File: config.mk
export PLATFORM = asap7
export DESIGN_NAME = dual_port_ram_ctrl
export DESIGN_NICKNAME = d
export VERILOG_FILES = /design/src/rtl/dp_ram_pkg.sv /design/src/rtl/dp_ram_rd_pipe.sv /design/src/rtl/dual_port_ram_ctrl.sv
export SDC_FILE = /design/constraint.sdc
export NUM_CORES = 2
export LEC_CHECK = 0
export BUFFER_PORTS_ARGS = -buffer_cell BUFx2_ASAP7_75t_R
export CORE_UTILIZATION = 50
export CORNER = BC
export CTS_BUF_LIST = BUFx8_ASAP7_75t_R
export DETAILED_ROUTE_END_ITERATION = 10
export PLACE_DENSITY = 0.68
export SYNTH_ARGS = -nofsm -noshare
export SYNTH_HDL_FRONTEND = slang
export SYNTH_SLANG_ARGS = --single-unit
File: constraint.sdc
# times in ps, capacitances in fF
create_clock -name clk -period 620 [get_ports clk]
set_clock_uncertainty 15 [all_clocks]
set_input_delay 31 -clock clk [delete_from_list [all_inputs] [get_ports clk]]
set_output_delay 31 -clock clk [all_outputs]
set_load 2 [all_outputs]
File: src/rtl/dp_ram_pkg.sv
// dp_ram_pkg: shared types and helpers for dual_port_ram_ctrl.
// Parity is even per byte: stored bit is the XOR of the byte.
package dp_ram_pkg;

  typedef enum logic [1:0] {
    COLL_NONE,
    COLL_WW,
    COLL_RW
  } coll_t;

  function automatic logic par8(
    input logic [7:0] b
  );
    return ^b;
  endfunction

  function automatic int lanes(
    input int dw
  );
    return dw / 8;
  endfunction

endpackage

File: src/rtl/dp_ram_rd_pipe.sv
// dp_ram_rd_pipe: per-port registered read path with valid strobe,
// optional second output stage and parity error flag.
module dp_ram_rd_pipe
  import dp_ram_pkg::*;
#(
  parameter int DATA_W  = 32,
  parameter int OUT_REG = 0
) (
  input  logic              clk,
  input  logic              rst,
  input  logic              rd_en,
  input  logic [DATA_W-1:0] rd_data,
  input  logic              rd_perr,
  output logic [DATA_W-1:0] rdata,
  output logic              rvalid,
  output logic              par_err
);

  logic [DATA_W-1:0] s1_data;
  logic              s1_v;
  logic              s1_perr;

  // data only loads on a read so rdata holds between reads
  always_ff @(posedge clk or posedge rst) begin
    if (rst) begin
      s1_v    <= 1'b0;
      s1_data <= '0;
      s1_perr <= 1'b0;
    end else begin
      s1_v <= rd_en;
      if (rd_en) begin
        s1_data <= rd_data;
        s1_perr <= rd_perr;
      end
    end
  end

  generate
    if (OUT_REG != 0) begin : g_oreg
      logic [DATA_W-1:0] s2_data;
      logic              s2_v;
      logic              s2_perr;

      always_ff @(posedge clk or posedge rst) begin
        if (rst) begin
          s2_v    <= 1'b0;
          s2_data <= '0;
          s2_perr <= 1'b0;
        end else begin
          s2_v <= s1_v;
          if (s1_v) begin
            s2_data <= s1_data;
            s2_perr <= s1_perr;
          end
        end
      end

      assign rdata   = s2_data;
      assign rvalid  = s2_v;
      assign par_err = s2_v & s2_perr;
    end else begin : g_direct
      assign rdata   = s1_data;
      assign rvalid  = s1_v;
      assign par_err = s1_v & s1_perr;
    end
  endgenerate

endmodule

File: src/rtl/dual_port_ram_ctrl.sv
// dual_port_ram_ctrl: true dual-port RAM, byte enables, read-first,
// port 0 wins write collisions. Parity option: DP_RAM_PARITY_EN.
module dual_port_ram_ctrl
  import dp_ram_pkg::*;
#(
  parameter int DATA_W  = 32,
  parameter int ADDR_W  = 6,
  parameter int OUT_REG = 0,
  parameter int CNT_W   = 8
) (
  input  logic                  clk,
  input  logic                  rst,
  input  logic                  en0,
  input  logic                  we0,
  input  logic [DATA_W/8-1:0]   be0,
  input  logic [ADDR_W-1:0]     addr0,
  input  logic [DATA_W-1:0]     wdata0,
  output logic [DATA_W-1:0]     rdata0,
  output logic                  rvalid0,
  input  logic                  en1,
  input  logic                  we1,
  input  logic [DATA_W/8-1:0]   be1,
  input  logic [ADDR_W-1:0]     addr1,
  input  logic [DATA_W-1:0]     wdata1,
  output logic [DATA_W-1:0]     rdata1,
  output logic                  rvalid1,
  output logic                  coll_pulse,
  output logic [CNT_W-1:0]      coll_cnt,
  output logic                  par_err0,
  output logic                  par_err1
);

  localparam int LANES = lanes(DATA_W);
  localparam int DEPTH = 1 << ADDR_W;
  localparam logic [CNT_W-1:0] CNT_MAX = '1;

  logic [DATA_W-1:0] mem [DEPTH];

  logic wr0, wr1, rd0, rd1;
  logic wa0, wa1, same;
  logic perr0, perr1;
  coll_t coll;

  assign wr0  = en0 & we0;
  assign wr1  = en1 & we1;
  assign rd0  = en0 & ~we0;
  assign rd1  = en1 & ~we1;
  assign wa0  = wr0 & (|be0);
  assign wa1  = wr1 & (|be1);
  assign same = en0 & en1 & (addr0 == addr1);

`ifdef DP_RAM_PARITY_EN
  logic [LANES-1:0] par_mem [DEPTH];
  logic [LANES-1:0] wpar0, wpar1;

  function automatic logic [LANES-1:0] par_vec(
    input logic [DATA_W-1:0] d
  );
    logic [LANES-1:0] p;
    p = '0;
    for (int i = 0; i < LANES; i++)
      p[i] = par8(d[8*i +: 8]);
    return p;
  endfunction

  assign wpar0 = par_vec(wdata0);
  assign wpar1 = par_vec(wdata1);
  assign perr0 = |(par_mem[addr0] ^ par_vec(mem[addr0]));
  assign perr1 = |(par_mem[addr1] ^ par_vec(mem[addr1]));
`else
  assign perr0 = 1'b0;
  assign perr1 = 1'b0;
`endif

  // port 1 first so port 0 overrides on shared lanes
  always_ff @(posedge clk) begin
    for (int i = 0; i < LANES; i++) begin
      if (wr1 && be1[i]) begin
        mem[addr1][8*i +: 8] <= wdata1[8*i +: 8];
`ifdef DP_RAM_PARITY_EN
        par_mem[addr1][i] <= wpar1[i];
`endif
      end
    end
    for (int i = 0; i < LANES; i++) begin
      if (wr0 && be0[i]) begin
        mem[addr0][8*i +: 8] <= wdata0[8*i +: 8];
`ifdef DP_RAM_PARITY_EN
        par_mem[addr0][i] <= wpar0[i];
`endif
      end
    end
  end

  always_comb begin
    coll = COLL_NONE;
    unique case (1'b1)
      same & wa0 & wa1:
        coll = COLL_WW;
      same & ((wa0 & rd1) | (rd0 & wa1)):
        coll = COLL_RW;
      default: ;
    endcase
  end

  always_ff @(posedge clk or posedge rst) begin
    if (rst) begin
      coll_pulse <= 1'b0;
      coll_cnt   <= '0;
    end else begin
      coll_pulse <= (coll != COLL_NONE);
      if (coll != COLL_NONE && coll_cnt != CNT_MAX)
        coll_cnt <= coll_cnt + CNT_W'(1);
    end
  end

  // array read is combinational, so the pipe captures pre-write data
  dp_ram_rd_pipe #(
    .DATA_W  (DATA_W),
    .OUT_REG (OUT_REG)
  ) u_rd0 (
    .clk     (clk),
    .rst     (rst),
    .rd_en   (rd0),
    .rd_data (mem[addr0]),
    .rd_perr (perr0),
    .rdata   (rdata0),
    .rvalid  (rvalid0),
    .par_err (par_err0)
  );

  dp_ram_rd_pipe #(
    .DATA_W  (DATA_W),
    .OUT_REG (OUT_REG)
  ) u_rd1 (
    .clk     (clk),
    .rst     (rst),
    .rd_en   (rd1),
    .rd_data (mem[addr1]),
    .rd_perr (perr1),
    .rdata   (rdata1),
    .rvalid  (rvalid1),
    .par_err (par_err1)
  );

endmodule

==> impl_results.md <==
* Synthesized-area fraction occupied by and/or/nand/nor cells at 16.9%
* Row cnt at roughly 240
* Die width at 65.7 um
* Post-synthesis adder-cell area fraction at 0%
* H-tree Lvls at 5
* Count leader, synth: OA21x2
* # DRC at 0
* Least-Margin Pin Slew at 328 ps
* Run status: finished, violations left
* Number of synthesis warnings at 1
* N_diodes at 0
* Minimum clock period at ~440 ps
* Area leader, netlist: DFFHQNx1
* Slew headroom at -2.41%
* Critical Path Fanout Max at 71
* Initial Util at 50.2%
* Placed cells at around 15000
* Commonest cells in the netlist: OA21x2 (2137), NOR2x1 (2120), AO221x1 (2109), DFFHQNx1 (2048), BUFx2 (1830)
* Max Slew Vio Count at 21
* Post-route setup TNS at 0 ps
* Clock net sink count at 2123
* Final worst-path cycle share at 70.8%
* Final HPWL DP at 51000 um
* Post-route ant nets at 0
* Clock Tree Root: BUFx8
* Tot Pwr at 15.7 mW
* Final WS setup at around 180 ps
* DRT Pass-1 Iters at 9
* Largest net degree at the start of global routing at 131
* Max cap viols at 0
* Max VDD drop at between 2000 and 2500 uV
* Layout Cells excl Fill at 15300
* Final GP Congestion at 0.663
* Hold WS at between 8 and 9 ps
* Maximum clock path buffer count at 4
* Place WS at approximately 140 ps
* Failing checks: max-slew violations
* Average cell area after synthesis at 0.132 um^2
* Fin area at 2030 um^2
* PD cells at 7740 nW/um^2
* Largest cells by area after synthesis: DFFHQNx1 (29%), AO221x1 (15%), OA21x2 (11%), NOR2x1 (9.1%), BUFx2 (6.6%)
* Vias in the first global route at 144000
* Setup Fix Bufs, Post-CTS at 0
* Type of the worst setup path: in -> reg
* Congestion Overflow GR at 0
* I/O Pins at 167
* Most used DFF post-synth: DFFHQNx1
* Dpl cell area at 1940 um^2
* Post-synthesis compound-gate area fraction at a little over two fifths
* Cells after Synth at 15400
* Total CTS buffers at 264
* Vias after detailed routing at 185000
* Vias per cell at 12.0
* Synth unique cells at 49
* Flops & latches, synth at roughly 2100
* Post-CTS sizing at 0
* Post-synth top area share at approximately 30%
* RSZ-0062 raised after global routing: false
* Total Routing Usage GR at roughly 22%
* Die H at 65.7 um
* XOR/XNOR Fraction of Synth Area at 0.0949%
* DR iter-0 viols at 9449
* WP data required at around 700 ps
* Core Util, Final at 50.2%
* Static Leakage at 1220 nW
* IO Port Bufs at 164
* Layout cell share with drive strength beyond 1 at 35.0%
* Final hold violation count at 0
* DIE AREA at between 4000 and 5000 um^2
* F_max at 2.28 GHz
* # nets final at ~15000
* CTS tree: done
* Global-route wire length before repair at ~110000 um
* Startpoint types: input pin
* CP endpoint kind: register
* Syn-to-layout area delta at -0.0749%
* Final setup fails at 0
* Worst skew pair latency at 110 ps
* Routed WL per cell at 5.60 um
* Mapped Area at 2030 um^2
* DRT Wirelength at 85900 um
* Register area share after synthesis at 30.9%
* Worst-path clk slew at 13 ps
* CORE AREA at 4040 um^2
* Ys async rst share at 3.53%
* Combinational family with the most area after synthesis: compound AO/OA/AOI/OAI gates
* Crit path arrival time at 516 ps
* # hold bufs at CTS at 362
* Tightest Hold Check Type: in -> reg
==> power breakdown <==
part | switching, mW | total, mW | internal (mW)
clock network | 2.10 | 4.43 | 2.33
logic | 1.82 | 4.09 | 2.27
registers | 0.901 | 7.15 | 6.25
total | 4.82 | 15.7 | 10.8
==> cells in the final DEF, fill, tap and decap left out, types with 407 or more instances in the layout <==
cell type	netlist	layout
NAND2x1	489	470
OA22x2	648	648
NOR2x1	2120	2120
DFFHQNx1	2048	2048
AO21x1	601	601
OA21x2	2137	2137
BUFx2	1830	520
AND2x2	407	407
AO221x1	2109	2109
OAI22x1	628	628
==> flip-flops by register name, summed over array words and instances (netlist names) <==
register / flops
coll_cnt: 8
coll_pulse: 1
mem: 2048
u_rd0.rdata: 32
u_rd0.rvalid: 1
u_rd1.rdata: 32
u_rd1.rvalid: 1
==> critical path: stages <==
cell and delay, ps:
BUFx2 11, BUFx2 12, BUFx5 19, BUFx6f 43, OR3x4 92, BUFx6f 42, OA22x2 37, OA211x2 28
OA22x2 20, AND4x1 19, AOI22x1 12
==> metal layers <==
metal | part of all wire, % | wire length [um] | GRT usage [%]
M7 | 0.23 | 197 | 0.437
M6 | 0.68 | 584 | 0.851
M5 | 6.8 | 5820 | 8.27
M4 | 23 | 20100 | 14.4
M3 | 43 | 36900 | 41.0
M2 | 26 | 22300 | 45.7
==> cell families after synthesis <==
logic type / count (synthesis)
AO/OA/AOI/OAI: 6941
XOR/XNOR: 12
buffers and inverters: 2459
flip-flops: 2123
other: 2
AND/OR/NAND/NOR: 3858
==> worst paths after layout <==
path	start	end	slack, ps	cells past startpoint
max in group asynchronous	rst	u_rd1.rdata[14]$_DFFE_PP0P_	487	11
setup / recovery	addr0[2]	u_rd0.rdata[10]$_DFFE_PP0P_	181	11
min in group asynchronous	rst	u_rd0.rdata[7]$_DFFE_PP0P_	29	11
setup reg to reg	mem[56][0]$_DFFE_PP_	u_rd1.rdata[0]$_DFFE_PP0P_	369	7
hold / removal	wdata0[13]	mem[1][13]$_DFFE_PP_	9	7
hold reg to reg	coll_cnt[7]$_DFFE_PP0P_	coll_cnt[7]$_DFFE_PP0P_	26	1
==> layout make-up <==
type | instances | area (um^2)
Sequential cell | 2123 | 626
Multi-Input combinational cell | 10800 | 1230
Clock inverter | 134 | 6.63
Timing Repair Buffer | 875 | 75.3
Tap cell | 707 | 20.6
Clock buffer | 314 | 54.9
Inverter | 283 | 12.7
Fill cell | 20100 | 2010
Tie cell | 77 | 3.37
Power figures use the tool's default switching activity.
